File: src/rtl/keypad_pkg.sv
// Shared types and constants for the 4x4 keypad scanning path.
package keypad_pkg;

    // Scanner control states.
    typedef enum logic [1:0] {
        SCAN,
        DEBOUNCE,
        REPORT,
        HOLD
    } state_t;

    localparam int          NUM_ROWS = 4;
    localparam int          NUM_COLS = 4;
    localparam logic [3:0]  COL_IDLE = 4'b1111;

    // True when exactly one column line is pulled low (a single key on the driven row).
    function automatic logic one_cold(input logic [3:0] cols);
        return ($countones(~cols) == 1);
    endfunction

endpackage

File: src/rtl/col_sync.sv
// Two-flop synchroniser for the asynchronous, active-low column lines.
// Resets to all-ones so no phantom key press is seen while in reset.
module col_sync #(
    parameter int WIDTH = 4
) (
    input  logic             clk,
    input  logic             rst,
    input  logic [WIDTH-1:0] din,
    output logic [WIDTH-1:0] dout
);

    logic [WIDTH-1:0] meta;

    // Two-stage capture of the raw lines into the clk domain.
    always_ff @(posedge clk) begin
        // NOTE: state registers use non-blocking assignments so both stages
        // sample their old values on the same edge and form a real 2-deep chain.
        if (rst) begin
            meta <= '1;
            dout <= '1;
        end else begin
            meta <= din;
            dout <= meta;
        end
    end

endmodule

File: src/rtl/keypad_scanner.sv
// 4x4 keypad matrix scanner: drives rows one at a time, debounces a single
// pressed key, reports it once, then waits for a debounced release.
module keypad_scanner
    import keypad_pkg::*;
#(
    parameter int SCAN_DIV        = 4,
    parameter int DEBOUNCE_CYCLES = 8
) (
    input  logic                clk,
    input  logic                rst,
    input  logic [NUM_COLS-1:0] col_n,
    output logic [NUM_ROWS-1:0] row_n,
    output logic [1:0]          row_idx,
    output logic [NUM_COLS-1:0] col_pat,
    output logic                key_valid,
    output logic                key_held
);

    localparam int DW = $clog2(SCAN_DIV);
    localparam int CW = $clog2(DEBOUNCE_CYCLES + 1);

    localparam logic [DW-1:0] DWELL_LAST = DW'(SCAN_DIV - 1);
    localparam logic [CW-1:0] CNT_LAST   = CW'(DEBOUNCE_CYCLES - 1);
    localparam logic [CW-1:0] CNT_MAX    = CW'(DEBOUNCE_CYCLES);
    localparam logic [CW-1:0] CNT_ONE    = CW'(1);

    logic [NUM_COLS-1:0] col_s;

    state_t              state,   state_nx;
    logic [1:0]          cur_row, cur_row_nx;
    logic [DW-1:0]       dwell,   dwell_nx;
    logic [CW-1:0]       deb_cnt, deb_nx;
    logic [CW-1:0]       rel_cnt, rel_nx;
    logic [NUM_COLS-1:0] cand,    cand_nx;
    logic [1:0]          row_idx_nx;
    logic [NUM_COLS-1:0] col_pat_nx;

    col_sync #(
        .WIDTH (NUM_COLS)
    ) u_col_sync (
        .clk  (clk),
        .rst  (rst),
        .din  (col_n),
        .dout (col_s)
    );

    // Next-state and counter logic; every decision looks only at the synchronised columns.
    always_comb begin
        // NOTE: every signal written here gets a default first, so no path
        // through the case statement can leave one unassigned and infer a latch.
        state_nx   = state;
        cur_row_nx = cur_row;
        dwell_nx   = dwell;
        deb_nx     = deb_cnt;
        rel_nx     = rel_cnt;
        cand_nx    = cand;
        row_idx_nx = row_idx;
        col_pat_nx = col_pat;

        unique case (state)
            SCAN: begin
                if (dwell == DWELL_LAST) begin
                    dwell_nx = '0;
                    if (one_cold(col_s)) begin
                        // Single key on this row: freeze the row and start debouncing.
                        cand_nx  = col_s;
                        deb_nx   = CNT_ONE;
                        state_nx = DEBOUNCE;
                    end else begin
                        // Idle or ghosting pattern: move on to the next row.
                        cur_row_nx = cur_row + 2'd1;
                    end
                end else begin
                    dwell_nx = dwell + 1'b1;
                end
            end

            DEBOUNCE: begin
                if (col_s != cand) begin
                    // Bounce or change of key: rescan the same row from the start.
                    state_nx = SCAN;
                    dwell_nx = '0;
                    deb_nx   = '0;
                end else if (deb_cnt >= CNT_LAST) begin
                    // Counter reaches its terminal value on this edge; latch the report.
                    deb_nx     = CNT_MAX;
                    state_nx   = REPORT;
                    row_idx_nx = cur_row;
                    col_pat_nx = cand;
                end else begin
                    deb_nx = deb_cnt + 1'b1;
                end
            end

            REPORT: begin
                deb_nx   = '0;
                rel_nx   = '0;
                state_nx = HOLD;
            end

            HOLD: begin
                if (col_s != COL_IDLE) begin
                    // Any column still low (original or a second key) restarts the release count.
                    rel_nx = '0;
                end else if (rel_cnt >= CNT_LAST) begin
                    rel_nx     = '0;
                    state_nx   = SCAN;
                    cur_row_nx = cur_row + 2'd1;
                    dwell_nx   = '0;
                end else begin
                    rel_nx = rel_cnt + 1'b1;
                end
            end

            default: begin
                state_nx = SCAN;
            end
        endcase
    end

    // State and datapath registers with synchronous reset.
    always_ff @(posedge clk) begin
        if (rst) begin
            state   <= SCAN;
            cur_row <= '0;
            dwell   <= '0;
            deb_cnt <= '0;
            rel_cnt <= '0;
            cand    <= COL_IDLE;
            row_idx <= '0;
            col_pat <= COL_IDLE;
        end else begin
            state   <= state_nx;
            cur_row <= cur_row_nx;
            dwell   <= dwell_nx;
            deb_cnt <= deb_nx;
            rel_cnt <= rel_nx;
            cand    <= cand_nx;
            row_idx <= row_idx_nx;
            col_pat <= col_pat_nx;
        end
    end

    // Row drive and status flags decode directly from registered state.
    always_comb begin
        row_n     = ~(4'b0001 << cur_row);
        key_valid = (state == REPORT);
        key_held  = (state == REPORT) || (state == HOLD);
    end

endmodule

File: config.mk
export PLATFORM = asap7
export DESIGN_NAME = keypad_scanner
export DESIGN_NICKNAME = d
export VERILOG_FILES = /design/src/rtl/keypad_pkg.sv /design/src/rtl/col_sync.sv /design/src/rtl/keypad_scanner.sv
export SDC_FILE = /design/constraint.sdc
export NUM_CORES = 1
export LEC_CHECK = 0
export ABC_CLOCK_PERIOD_IN_PS = 240
export CORE_AREA = 1.5 1.5 8.2 8.4
export CORNER = BC
export DETAILED_ROUTE_END_ITERATION = 16
export DIE_AREA = 0 0 9.7 9.9
export DONT_BUFFER_PORTS = 1
export PLACE_DENSITY_LB_ADDON = 0.1
export RECOVER_POWER = 25
export SLEW_MARGIN = 15
export SYNTH_ARGS = -nofsm -noshare
export SYNTH_HDL_FRONTEND = slang
export SYNTH_SLANG_ARGS = --single-unit
File: constraint.sdc
# times in ps, capacitances in fF
create_clock -name clk -period 240 [get_ports clk]
set_input_delay 24 -clock clk [delete_from_list [all_inputs] [get_ports clk]]
set_output_delay 24 -clock clk [all_outputs]
set_load 2 [all_outputs]
-- Word level (Yosys, flattened, before mapping)
Cells that the tools add are included.
- flip-flop bits (word level): 32
- bits in latches: 0
- memory bits (writable): 0
- memory bits (read-only): 0
- bits of input ports: 6
- output and inout bits: 12
- word-level logic and storage cells: 72
- memories: 0
- add/sub/neg operators: 7
- multipliers: 0
- divide/modulo/power cells: 0
- $lt $le $gt $ge: 2
- equality and inequality tests: 14
- shift-type cells: 1
- mux-type cells: 23
- bitwise logic cells: 3
- reduce and logical (&&, ||, !) cells: 12
- operators with widths (operator ; number):
    2-bit two-way mux ; 12
    4-bit two-way mux ; 6
    2-bit inequality test (second input constant) ; 6
    4-bit case mux with 3 select lines ; 1
    5-bit AND reduction ; 2
    3-bit AND reduction ; 3
    4-bit by 1-bit adder with 4-bit output (second input constant) ; 2
    4-bit by 3-bit >= comparator with 1-bit output (second input constant) ; 2
    4-bit inverter ; 2
    2-bit case mux with 4 select lines ; 1
    4-bit case mux with 2 select lines ; 1
    2-bit == test (second input constant) ; 3
    2-bit case mux with 3 select lines ; 1
    3-bit nonzero test ; 2
    1-bit by 1-bit adder with 2-bit output ; 2
    2-bit by 1-bit adder with 2-bit output (second input constant) ; 2
    4-bit inequality test ; 1
    4-bit inequality test (second input constant) ; 1
    2-bit case mux with 2 select lines ; 1
    4-bit AND reduction ; 1
    2-bit nonzero test ; 2
    1-bit by 2-bit << shifter with 4-bit output (first input constant) ; 1
    2-bit by 2-bit adder with 3-bit output ; 1
    3-bit by 1-bit == test with 1-bit output (second input constant) ; 1
    5 further kinds ; 5

-- Longest topological paths before layout
Gate-level depths: netlist of run 1.
- depth in word-level cells: 7
- gate-level depth with buffers: 7
- gate-level depth less buffers: 5

-- Cells and area by module
From an unflattened synthesis of run 1, not the netlist that was laid out.
- cell total of the unflattened synthesis: 176
- area, all modules: 22.337 um2
- modules (own cells, without submodules) (module ; instances ; cells each ; area an instance (um2) ; seq. area each (um2)):
    keypad_scanner ; 1 ; 155 ; 18.808 ; 6.707
    col_sync ; 1 ; 21 ; 3.528 ; 2.333

-- Worst setup path after synthesis of run 1
No wires, ideal clock.
- path kind: flip-flop to flip-flop
- start point: reg u_col_sync.dout[0]
- end point: reg col_pat[3]
- setup time: 15.1 ps
- arrival time: 171.0 ps
- required time: 224.9 ps
- path slack: 53.8 ps
- stages on the path, launching flop included: 7
- path buffers: 1
- period minus slack after synthesis: 186.2 ps
- path through: DFFHQNx1 > INVx1 > AO222x2 > OR5x1 > BUFx3 > NAND2x1 > AO21x1
- longest elaborated chain between the ends: 3
- ends and longest elaborated chain (element ; line ; text):
    start: declaration ; col_sync.sv:9 ; output logic [WIDTH-1:0] dout
    start signal: assignment ; col_sync.sv:23 ; dout <= meta;
    4-bit inequality test ; keypad_scanner.sv:79 ; if (col_s != cand) begin
    1-bit inverter (no source line) ; n/a ;
    3-bit AND reduction (no source line) ; n/a ;
    end signal: assignment ; keypad_scanner.sv:140 ; col_pat <= col_pat_nx;
    end: declaration ; keypad_scanner.sv:14 ; output logic [NUM_COLS-1:0] col_pat,
No other way between the ends.
A chain may end at the register's enable or synchronous reset.

-- Worst setup path in the final report of run 1
- start point: reg state[1]
- end point: reg deb_cnt[1]
- longest elaborated chain between the ends: 3
- ends and longest elaborated chain (element ; line ; text):
    start: declaration ; keypad_scanner.sv:29 ; state_t state, state_nx;
    start signal: assignment ; keypad_scanner.sv:133 ; state <= state_nx;
    2-bit == test, or another cell as far along ; keypad_scanner.sv:60 ; unique case (state)
    3-bit nonzero test (no source line) or 2-bit inequality test (tied branches) ; n/a ;
    3-bit AND reduction (no source line) ; n/a ;
    end signal: assignment ; keypad_scanner.sv:136 ; deb_cnt <= deb_nx;
    end: declaration ; keypad_scanner.sv:32 ; logic [CW-1:0] deb_cnt, deb_nx;
Several ways; a longest one is shown, not always the timed one.

==> metrics.yaml, run 1 <==
status: "completed"
ctsHoldBuffers: 9
cts.sinks: 31
tightest_slew_ps: 76.77
grt.overflow.total: 0
clock.fmax_mhz: 4973
p_per_area_nw_per_um2: 18730
drtIter0Drc: 31
cp_max_fo: 11
fp.dieH_um: 9.900
ir_worst_vdd_mv: 4.090
port_buffers: 0
design.portCount: 18
fin_setup_tns_ps: 0
async_reset_ff_share_pct: 0
yosys_register_bits: 31
grt_pass1_wl_um: 652
drt_wl_total_um: 391
clkTransAtPathRegs_ps: 25
vias: 1629
critPathCaptureType: "flop"
synthFlopType: "DFFHQNx1"
drv_cap: 0
skew_ps: 3.094
h-tree-depth: 2
drc: 0
hold_path.class: "primary input to flop"
holdWs_ps: 6.612
synth_seq_area_share_pct: 37.80
fp.dieW_um: 9.700
insertion_delay_ps: 38
clk_path_buf_depth: 2
crit_slowest_cell: "DFFHQNx1"
cts-resized-gates: 0
yosysUniqueCellTypes: 36
cp_slowest_stage_delay_ps: 63
p_leak_nw: 17.64
syn_to_final_growth_pct: 10.61
syn-cell-area_um2: 23.91
fill_cells: 253
relSlewSlack_pct: 76.01
avgSynthCellArea_um2: 0.1258
antenna_cells: 0
drive_above_1_share_pct: 28.57
syn-num-nets: 196
numCtsBuffers: 5
grt_start_max_net_pins: 21
hpwl_um: 288.7
cp.required_ps: 271
setup_viol: 0
vias_per_cell: 6.622
post-route-util_pct: 58.99
slew_viol_final: 0
worstSetupPathType: "flop to flop"
dieArea_um2: 96.03
coreArea_um2: 44.83
post_drt_wl_per_cell_um: 1.589
fin_nets: 201
grt_usage_pct: 5.158
grt_pass1_vias: 1516
arrival_ps: 232
cts_tree: "done"
drt.antenna.violating_nets: 0
clock-root-buffer: "BUFx2"
hold_viol_final: 0
fin_crit_sh_pct: 83.79
synth_area_leaders: "DFFHQNx1, NAND2x1, AO21x1"
synth_top_cell_area_share_pct: 37.80
start_util_pct: 53.33
start_kind: "flop"
first_pass_iters: 4
cp_cell_sequence: "INVx2 -> NOR3x1 -> OR4x1 -> NAND2x1 -> AO221x2"
post-cts-setup-buffers: 0
yosys.area.top_type: "DFFHQNx1"
synthCells: 190
gp_congestion: 0.5158
finalCriticalPeriod_ps: 201.1
synth_warnings: 1
rsz0062_at_grt: "false"
core.rowCount: 25
[power breakdown]
part | internal [mW] | switching, mW | leakage, nW
clock network | 0.166 | 0.0758 | 1.36
logic | 0.0229 | 0.0234 | 11.7
registers | 0.200 | 0.00740 | 4.53
total | 0.389 | 0.107 | 17.6
[state kept, by name, indices dropped and copies added (netlist names)]
register and cells:
row_idx 2, cur_row 2, u_col_sync.dout 4, col_pat 4
dwell 2, u_col_sync.meta 4, state 2, deb_cnt 4
rel_cnt 3, cand 4
[final cells by class]
| class | instances | area (um^2) | share of cell area [%] |
|---|---|---|---|
| multi-input combinational | 119 | 12.50 | 47.24 |
| sequential | 31 | 9.040 | 34.18 |
| clock buffer | 8 | 1.473 | 5.568 |
| tap | 50 | 1.458 | 5.513 |
| inverter | 28 | 1.239 | 4.686 |
| timing repair buffer | 10 | 0.7436 | 2.811 |
[cell families (layout without fill, tap and decap cells)]
family	Yosys count	count (layout)	synth area share [%]
flip-flops	31	31	37.80
AO/OA/AOI/OAI	41	41	20.55
XOR/XNOR	3	3	2.012
buffers and inverters	40	46	9.939
AND/OR/NAND/NOR	75	75	29.70
[metrics by stage]
stage          instance area, um^2  total power [mW]  cells  setup slack, ps
2_1_floorplan                23.91            0.2584    190            53.83
3_3_place_gp                 24.32            0.2549    229            40.26
3_5_place_dp                 24.32            0.2555    229            37.11
4_1_cts                      26.45            0.4963    246            39.12
5_1_grt                      26.45            0.5061    246            30.93
6_report                     26.45            0.4955    246            38.91
[worst max-delay path: cells and delay by family (launching register included)]
family | cells | cell delay, ps
buffers and inverters | 1 | 27
DFF | 1 | 63
AOI/OAI and AO/OA | 1 | 23
and+or+nand+nor | 3 | 79
[path summary, 6_finish.rpt]
kind         cells after the start  slack, ps                 end          startpoint
max reg2reg                      5         39          deb_cnt[1]            state[1]
min                              2          7  u_col_sync.dout[1]                 rst
min reg2reg                      1         32  u_col_sync.dout[1]  u_col_sync.meta[1]
max                              5         39          deb_cnt[1]            state[1]
[cells in the final DEF, fill, tap and decap left out, types with 2 or more instances in the layout]
| cell type | n |
|---|---|
| DFFHQNx1 | 31 |
| INVx1 | 27 |
| NAND2x1 | 24 |
| AO21x1 | 15 |
| BUFx2 | 14 |
| OR2x2 | 11 |
| OA211x2 | 7 |
| AND4x1 | 7 |
| OR3x1 | 7 |
| OR4x1 | 6 |
| NOR2x1 | 5 |
| OAI21x1 | 4 |
| AOI21x1 | 4 |
| AND2x2 | 3 |
| AND3x1 | 3 |
| XOR2x2 | 2 |
| AOI221x1 | 2 |
| OA21x2 | 2 |
| OR2x4 | 2 |
| OR4x2 | 2 |
| BUFx24 | 2 |
[synthesized netlist by cell type, drive strengths merged (2+ instances only)]
cell,count
BUF,12
XOR2,2
AND4,7
AO21,15
OA21,2
AO221,2
AOI221,2
OR2,14
NOR2,5
AND3,4
OR3,7
AOI21,4
OAI21,4
OA211,7
INV,28
AND2,3
NAND2,24
OR4,8
DFFHQN,31
[metal layers]
metal | wire length [um] | global-route usage (%) | part of all wire (%)
M2 | 146 | 10.18 | 37
M3 | 207 | 10.93 | 53
M4 | 29 | 2.177 | 7.4
M5 | 8 | 1.651 | 2.0
M6 | 0 | 0 | 0
M7 | 0 | 0 | 0
(Power assumes the default switching activity.)
==> run 2: changes to the inputs <==
ABC_CLOCK_PERIOD_IN_PS = 175   (was 240)
clock period = 175 ps   (was 240 ps; I/O delays follow)
==> run 2 against run 1 <==
Compared with the run above:
- core utilization up 7.4 points
- the flow now finishes with violations (hold timing, setup timing)
- critical path depth up 1
- via count up 12%
- critical endpoint is now state[0]
- design area up 13%
- worst hold slack worse by 33 ps
- sequential power up 36%
- combinational power up 70%
- die area unchanged
- clock-buffer cell count down 1
- sequential share of layout area down 3.6 points
- largest cell class unchanged
- clock skew up 0.35 ps
- total power up 11%
==> metrics.yaml, run 2 (synthesis gave the netlist of run 1 again) <==
worst_r2r_endpoint: "state[0]"
pwr-share-comb_pct: 14.3  # +5.0 points
critPathTopFamily: "simple AND/OR/NAND/NOR gates"
hold_path.class: "primary input to flop"
grt_start_max_net_pins: 22  # +4.8%
cp_cell_sequence: "BUFx3 -> BUFx3 -> OR4x2 -> AND4x1 -> OR4x1 -> AOI21x1"
route.m4.wl_um: 28  # -3.4%
drive_above_1_share_pct: 47.46  # +19 points
port_buffers: 0  # unchanged
status: "finished with violations"
grt_pass1_wl_um: 727  # +12%
coreArea_um2: 44.83  # unchanged
r2r_start: "u_col_sync.dout[2]"
h-tree-depth: 2  # unchanged
critPathCaptureType: "flop"
drt_wl_total_um: 447  # +14%
antenna_cells: 0  # unchanged
gp_congestion: 0.4947  # -4.1%
multi_input_area_um2: 12.71  # +1.8%
place_inst: 254  # +11%
tightest_slew_ps: 44.41  # -32.36 ps
swShare_pct: 25.68  # +4.2 points
clock-root-buffer: "BUFx2"
vias: 1818  # +12%
clkPwrFrac_pct: 34.7  # -14 points
fin_crit_sh_pct: 103.7  # +20 points
dr_wl_m3_um: 232  # +12%
slew_viol_final: 0  # unchanged
design.portCount: 18  # unchanged
crit_slowest_cell: "DFFHQNx2"
fin_nets: 241  # +20%
clock.fmax_mhz: 5511  # +11%
cpMostUsedCell: "BUFx3"
drv_cap: 0  # unchanged
regArea_um2: 9.113  # +0.81%
fp.dieW_um: 9.700  # unchanged
crit_buf_inv: 2  # +1
arrival_ps: 211  # -21 ps
fp.dieH_um: 9.900  # unchanged
dieArea_um2: 96.03  # unchanged
failed_checks: "hold timing, setup timing"
hpwl_um: 312.8  # +8.3%
p_per_area_nw_per_um2: 18530  # -1.1%
clk_path_buf_depth: 2  # unchanged
numCtsBuffers: 5  # unchanged
power_frac_seq_pct: 51.0  # +9.2 points
first_pass_iters: 4  # unchanged
finalPower_uw: 551.7  # +11%
p_leak_nw: 22.31  # +27%
grt_pass1_vias: 1739  # +15%
insertion_delay_ps: 38  # about the same
drtIter0Drc: 47  # +52%
r2r_slack_ps: -6  # -45 ps
skew_ps: 3.441  # +0.3470 ps
hold_viol_final: 14  # +14
start_util_pct: 53.33  # unchanged
drc: 0  # unchanged
holdWs_ps: -26.70  # -33.31 ps
setup_slack_ps: -6.469  # -45.38 ps
cts_tree: "done"
preCtsSetupSlack_ps: -22.76  # -59.87 ps
m2_length_um: 177  # +21%
intPower_uw: 410.0  # +5.4%
drt.antenna.violating_nets: 0  # unchanged
cts.sinks: 31  # unchanged
ir_worst_vdd_mv: 3.794  # -7.2%
fill_cells: 238  # -5.9%
relSlewSlack_pct: 86.12  # +10 points
ctsHoldBuffers: 16  # +7
cp.required_ps: 204  # -66 ps
cp_max_fo: 5  # -6
post_drt_wl_per_cell_um: 1.563  # -1.7%
fin_cells: 286  # +16%
grt_usage_pct: 5.669  # +0.51 points
switching_power_uw: 141.7  # +33%
core.rowCount: 25  # unchanged
r2r_cells: 6  # +1
syn_to_final_growth_pct: 24.51
vias_per_cell: 6.357  # -4.0%
rsz0062_at_grt: "true"
grt.overflow.total: 0  # unchanged
clkTransAtPathRegs_ps: 24  # about the same
start_kind: "flop"
finalCriticalPeriod_ps: 181.5  # -19.62 ps
min_from: "rst"
layout_common_cells: "BUFx3, DFFHQNx1, INVx1, NAND2x1, BUFx2"
cp_slowest_stage_delay_ps: 53  # -10 ps
worstHoldEndpoint: "deb_cnt[3]"
worstSetupPathType: "flop to flop"
setup_viol: 14  # +14
hold_depth: 1  # -1
final_common_cell: "BUFx3"
-- run 2: cell types whose count changed in the layout (fill, tap and decap cells not counted), moves of 4 or more --
cell,before,now
BUFx3,1,31
BUFx2,14,20
DFFHQNx1,31,26
DFFHQNx2,0,5
INVx1,27,22
INVx2,1,6
BUFx6f,0,4
-- run 2: through the flow --
| step | area [um^2] | util [%] | TNS, ps |
|---|---|---|---|
| after floorplan | 24.00 | - | -21.26 |
| after detailed placement | 26.64 | 59.41 | -222.8 |
| after CTS | 29.55 | 65.92 | -44.07 |
| after global placement | 26.64 | 59.41 | -185.1 |
| final | 29.77 | 66.41 | -40.13 |
| after global routing | 29.77 | 66.41 | -102.4 |
-- run 2: layer usage --
metal,share of wire [%],vias to the layer above,GRT usage [%]
M1,-,733,-
M2,40,1008,10.93
M3,52,65,12.93
M7,0,-,0
M4,6.3,12,2.013
M5,1.8,0,1.303
M6,0,0,0
-- run 2: final cells by class --
cell class	instances	area share, %
clock buffers	7	2.400
clock inverters	1	0.2449
inverters	28	4.407
multi-input cells	119	42.70
flip-flops and latches	31	30.61
well taps	50	4.897
repair buffers	50	14.74
-- run 2: power by group through the flow --
| stage | clock network [mW] | logic (mW) | registers [mW] |
|---|---|---|---|
| floorplan | 0 | 0.0642 | 0.291 |
| global placement | 0 | 0.0633 | 0.292 |
| detailed placement | 0 | 0.0640 | 0.293 |
| CTS | 0.192 | 0.0764 | 0.282 |
| global route | 0.200 | 0.0813 | 0.282 |
| finish | 0.191 | 0.0787 | 0.282 |
-- run 2: how the worst max path moves through the flow --
stage | startpoint | to | slack, ps | cells after the start
global route | u_col_sync.dout[3] | cur_row[1] | -11 | 5
global placement | u_col_sync.dout[2] | deb_cnt[1] | -20 | 5
floorplan | u_col_sync.dout[0] | deb_cnt[1] | -4 | 6
detailed placement | u_col_sync.dout[2] | deb_cnt[1] | -23 | 5
finish | u_col_sync.dout[2] | state[0] | -6 | 6
CTS | u_col_sync.dout[3] | state[0] | -7 | 5
-- run 2: worst reg2reg max path, stage by stage (launching register included) --
cell	delay (ps)
DFFHQNx2	53
BUFx3	21
BUFx3	14
OR4x2	35
AND4x1	16
OR4x1	28
AOI21x1	8
-- run 2: what timing repair did --
action | CTS | global route
endpoints found under the setup margin | 17 | 18
hold endpoints to repair | 20 | 14
gates resized for setup | 11 | 2
pin swaps | 8 | 7
setup buffers | 6 | 3
==> run 3: changes to the inputs <==
ABC_AREA = 1   (was unset)
CORE_AREA = 1.5 1.5 8.4 8.6   (was 1.5 1.5 8.2 8.4)
DIE_AREA = 0 0 9.9 10.1   (was 0 0 9.7 9.9)
==> run 3 against run 2 <==
Compared with the run above:
- the flow now finishes without violations
- via count fell by 12%
- clock-buffer cell count did not move
- first-iteration DRC count fell by 26%
- design area fell by 0.78%
- cell count fell by 3.1%
- register-to-register slack improved by 12 ps
- total power rose by 7.8%
- largest cell class unchanged
==> metrics.yaml, run 3 <==
worstSetupPathType: "flop to flop"
post-synth-top-count-cell: "DFFHQNx1"
swShare_pct: 28.91  # +3.2 points
h-tree-depth: 2  # unchanged
clkTransAtPathRegs_ps: 22  # -2 ps
vias_per_cell: 5.755  # -9.5%
synth_seq_area_share_pct: 36.24  # -1.6 points
pwr-share-comb_pct: 21.5  # +7.2 points
skew_ps: 3.351  # -0.08961 ps
p_per_area_nw_per_um2: 20130  # +8.6%
first_pass_iters: 2  # -2
final_common_cell: "INVx1"
multi_input_area_um2: 13.60  # +7.0%
cts.sinks: 31  # unchanged
slew_viol_final: 0  # unchanged
cp_cell_sequence: "XOR2x2 -> NOR2x2 -> INVx2 -> BUFx6f -> OR4x1 -> NAND3x1"
fill_cells: 251  # +5.5%
r2r_cells: 6  # unchanged
hold_path.class: "primary input to flop"
cp_max_fo: 6  # +1
ir_worst_vdd_mv: 3.979  # +4.9%
cp.required_ps: 200  # -4 ps
syn-num-nets: 198  # +1.0%
arrival_ps: 194  # -17 ps
dieArea_um2: 99.99  # +4.1%
hold_depth: 3  # +2
clock-root-buffer: "BUFx2"
syn_to_final_growth_pct: 18.41
drv_cap: 0  # unchanged
netlist_top_cells_count: "DFFHQNx1, INVx1, NAND2x1"
antenna_cells: 0  # unchanged
start_kind: "flop"
crit_buf_inv: 2  # unchanged
port_buffers: 0  # unchanged
crit_slowest_cell: "DFFHQNx2"
cts_tree: "done"
yosysUniqueCellTypes: 28  # -22%
coreArea_um2: 46.29  # +3.3%
layout_common_cells: "INVx1, DFFHQNx1, NAND2x1, BUFx3, OAI21x1"
gp_congestion: 0.4968  # +0.42%
drt_wl_total_um: 399  # -11%
clock.fmax_mhz: 5907  # +7.2%
clkPwrFrac_pct: 30.4  # -4.3 points
setup_viol: 0  # -14
grt_pass1_vias: 1592  # -8.5%
dr_wl_m3_um: 206  # -11%
vias: 1594  # -12%
insertion_delay_ps: 37  # about the same
tightest_slew_ps: 79.45  # +35.04 ps
hold_viol_final: 0  # -14
fin_setup_tns_ps: 0  # +40.13 ps
power_frac_seq_pct: 48.1  # -2.9 points
fin_nets: 233  # -3.3%
hpwl_um: 326.7  # +4.4%
p_leak_nw: 19.84  # -11%
grt_usage_pct: 5.353  # -0.32 points
synth_warnings: 1  # unchanged
route.m4.wl_um: 23  # -18%
relSlewSlack_pct: 75.17  # -11 points
rsz0062_at_grt: "false"
regArea_um2: 9.069  # -0.48%
finalPower_uw: 594.5  # +7.8%
synth_area_leaders: "DFFHQNx1, OAI21x1, NAND2x1"
drive_above_1_share_pct: 33.04  # -14 points
yosys_register_bits: 31  # unchanged
crit_cells: 6  # unchanged
grt_pass1_wl_um: 692  # -4.8%
clk_path_buf_depth: 2  # unchanged
yosys.area.top_type: "DFFHQNx1"
grt.overflow.total: 0  # unchanged
synthFlopType: "DFFHQNx1"
syn-cell-area_um2: 24.95  # +4.3%
critPathTopFamily: "flip-flops"
design.portCount: 18  # unchanged
grt_start_max_net_pins: 17  # -23%
status: "completed"
post_drt_wl_per_cell_um: 1.440  # -7.8%
fp.dieW_um: 9.900  # +2.1%
synth_top_cell_area_share_pct: 36.24  # -1.6 points
core.rowCount: 25  # unchanged
synthCells: 192  # +1.1%
finalCriticalPeriod_ps: 169.3  # -12.17 ps
start_util_pct: 53.89  # +0.56 points
critPathCaptureType: "flop"
cp_slowest_stage_delay_ps: 52  # about the same
avgSynthCellArea_um2: 0.1299  # +3.2%
fin_crit_sh_pct: 96.74  # -7.0 points
fp.dieH_um: 10.10  # +2.0%
m2_length_um: 157  # -11%
drt.antenna.violating_nets: 0  # unchanged
intPower_uw: 422.6  # +3.1%
async_reset_ff_share_pct: 0  # unchanged
drc: 0  # unchanged
drtIter0Drc: 35  # -26%
switching_power_uw: 171.9  # +21%
numCtsBuffers: 5  # unchanged
[run 3: cell count changes after synthesis, moves of 3 or more]
| cell | change |
|---|---|
| OR2x2 | -7 |
| AOI21x1 | +9 |
| OR3x1 | -7 |
| OA211x2 | -6 |
| BUFx3 | -3 |
| BUFx2 | -3 |
| AO21x1 | -8 |
| NAND3x1 | +7 |
| AND4x1 | -6 |
| INVx1 | +3 |
| OAI21x1 | +14 |
| NOR2x1 | +8 |
| XNOR2x2 | +3 |
| NOR2x2 | +5 |
[run 3: worst min-delay path, delay by kind of cell]
kind                   cells  cell delay [ps]
buffers and inverters      2               22
and+or+nand+nor            1               14
[run 3: what timing repair did]
action / 4_1_cts / 5_1_grt
resized for setup: 2 / 2
endpoints found under the setup margin: 4 / 5
pin swaps: 0 / 4
hold endpoints to repair: 14 / 0
hold buffers: 10 / 0
setup buffers: 0 / 2
[run 3: power groups by stage]
| stage | logic (mW) | registers, mW | clock network (mW) |
|---|---|---|---|
| 5_1_grt | 0.133 | 0.287 | 0.190 |
| 3_5_place_dp | 0.117 | 0.297 | 0 |
| 6_report | 0.128 | 0.286 | 0.181 |
| 3_3_place_gp | 0.116 | 0.297 | 0 |
| 4_1_cts | 0.124 | 0.287 | 0.184 |
| 2_1_floorplan | 0.0993 | 0.297 | 0 |
[run 3: worst paths after layout]
kind	to	slack, ps	startpoint
min reg2reg	u_col_sync.dout[0]	31	u_col_sync.meta[0]
max reg2reg	col_pat[3]	6	u_col_sync.dout[2]
min	u_col_sync.meta[1]	4	col_n[1]
max	col_pat[3]	6	u_col_sync.dout[2]
[run 3: per-layer routing]
metal  global-route usage [%]  share of wire [%]  vias to the layer above
M1                          -                  -                      672
M2                      11.17                 39                      865
M3                      10.99                 52                       42
M4                      2.297                5.8                       15
M5                      1.489                3.0                        0
M6                          0                  0                        0
M7                          0                  0                        -
[run 3: cell families after synthesis]
group / share of synthesized area, %
and+or+nand+nor: 30.16
buffers and inverters: 9.234
xor gates and xnor gates: 5.202
DFF: 36.24
AOI/OAI and AO/OA: 19.17
[run 3: stage by stage]
| stage | area, um^2 | hold slack [ps] | util, % | setup slack, ps | std cells |
|---|---|---|---|---|---|
| after floorplan | 24.95 | 22.05 | - | 7.293 | 192 |
| after global placement | 27.79 | 13.53 | 60.03 | 4.449 | 258 |
| after detailed placement | 27.79 | 13.38 | 60.03 | 0.6307 | 258 |
| after CTS | 29.26 | 2.951 | 63.21 | 1.317 | 275 |
| after global routing | 29.54 | 1.797 | 63.81 | 0.7242 | 277 |
| final | 29.54 | 3.728 | 63.81 | 5.699 | 277 |
[run 3: cell type report]
type / instances / area share [%]
Multi-Input combinational cell: 120 / 46.05
Sequential cell: 31 / 30.70
Timing Repair Buffer: 34 / 10.32
Inverter: 35 / 5.577
Tap cell: 50 / 4.936
Clock buffer: 7 / 2.419
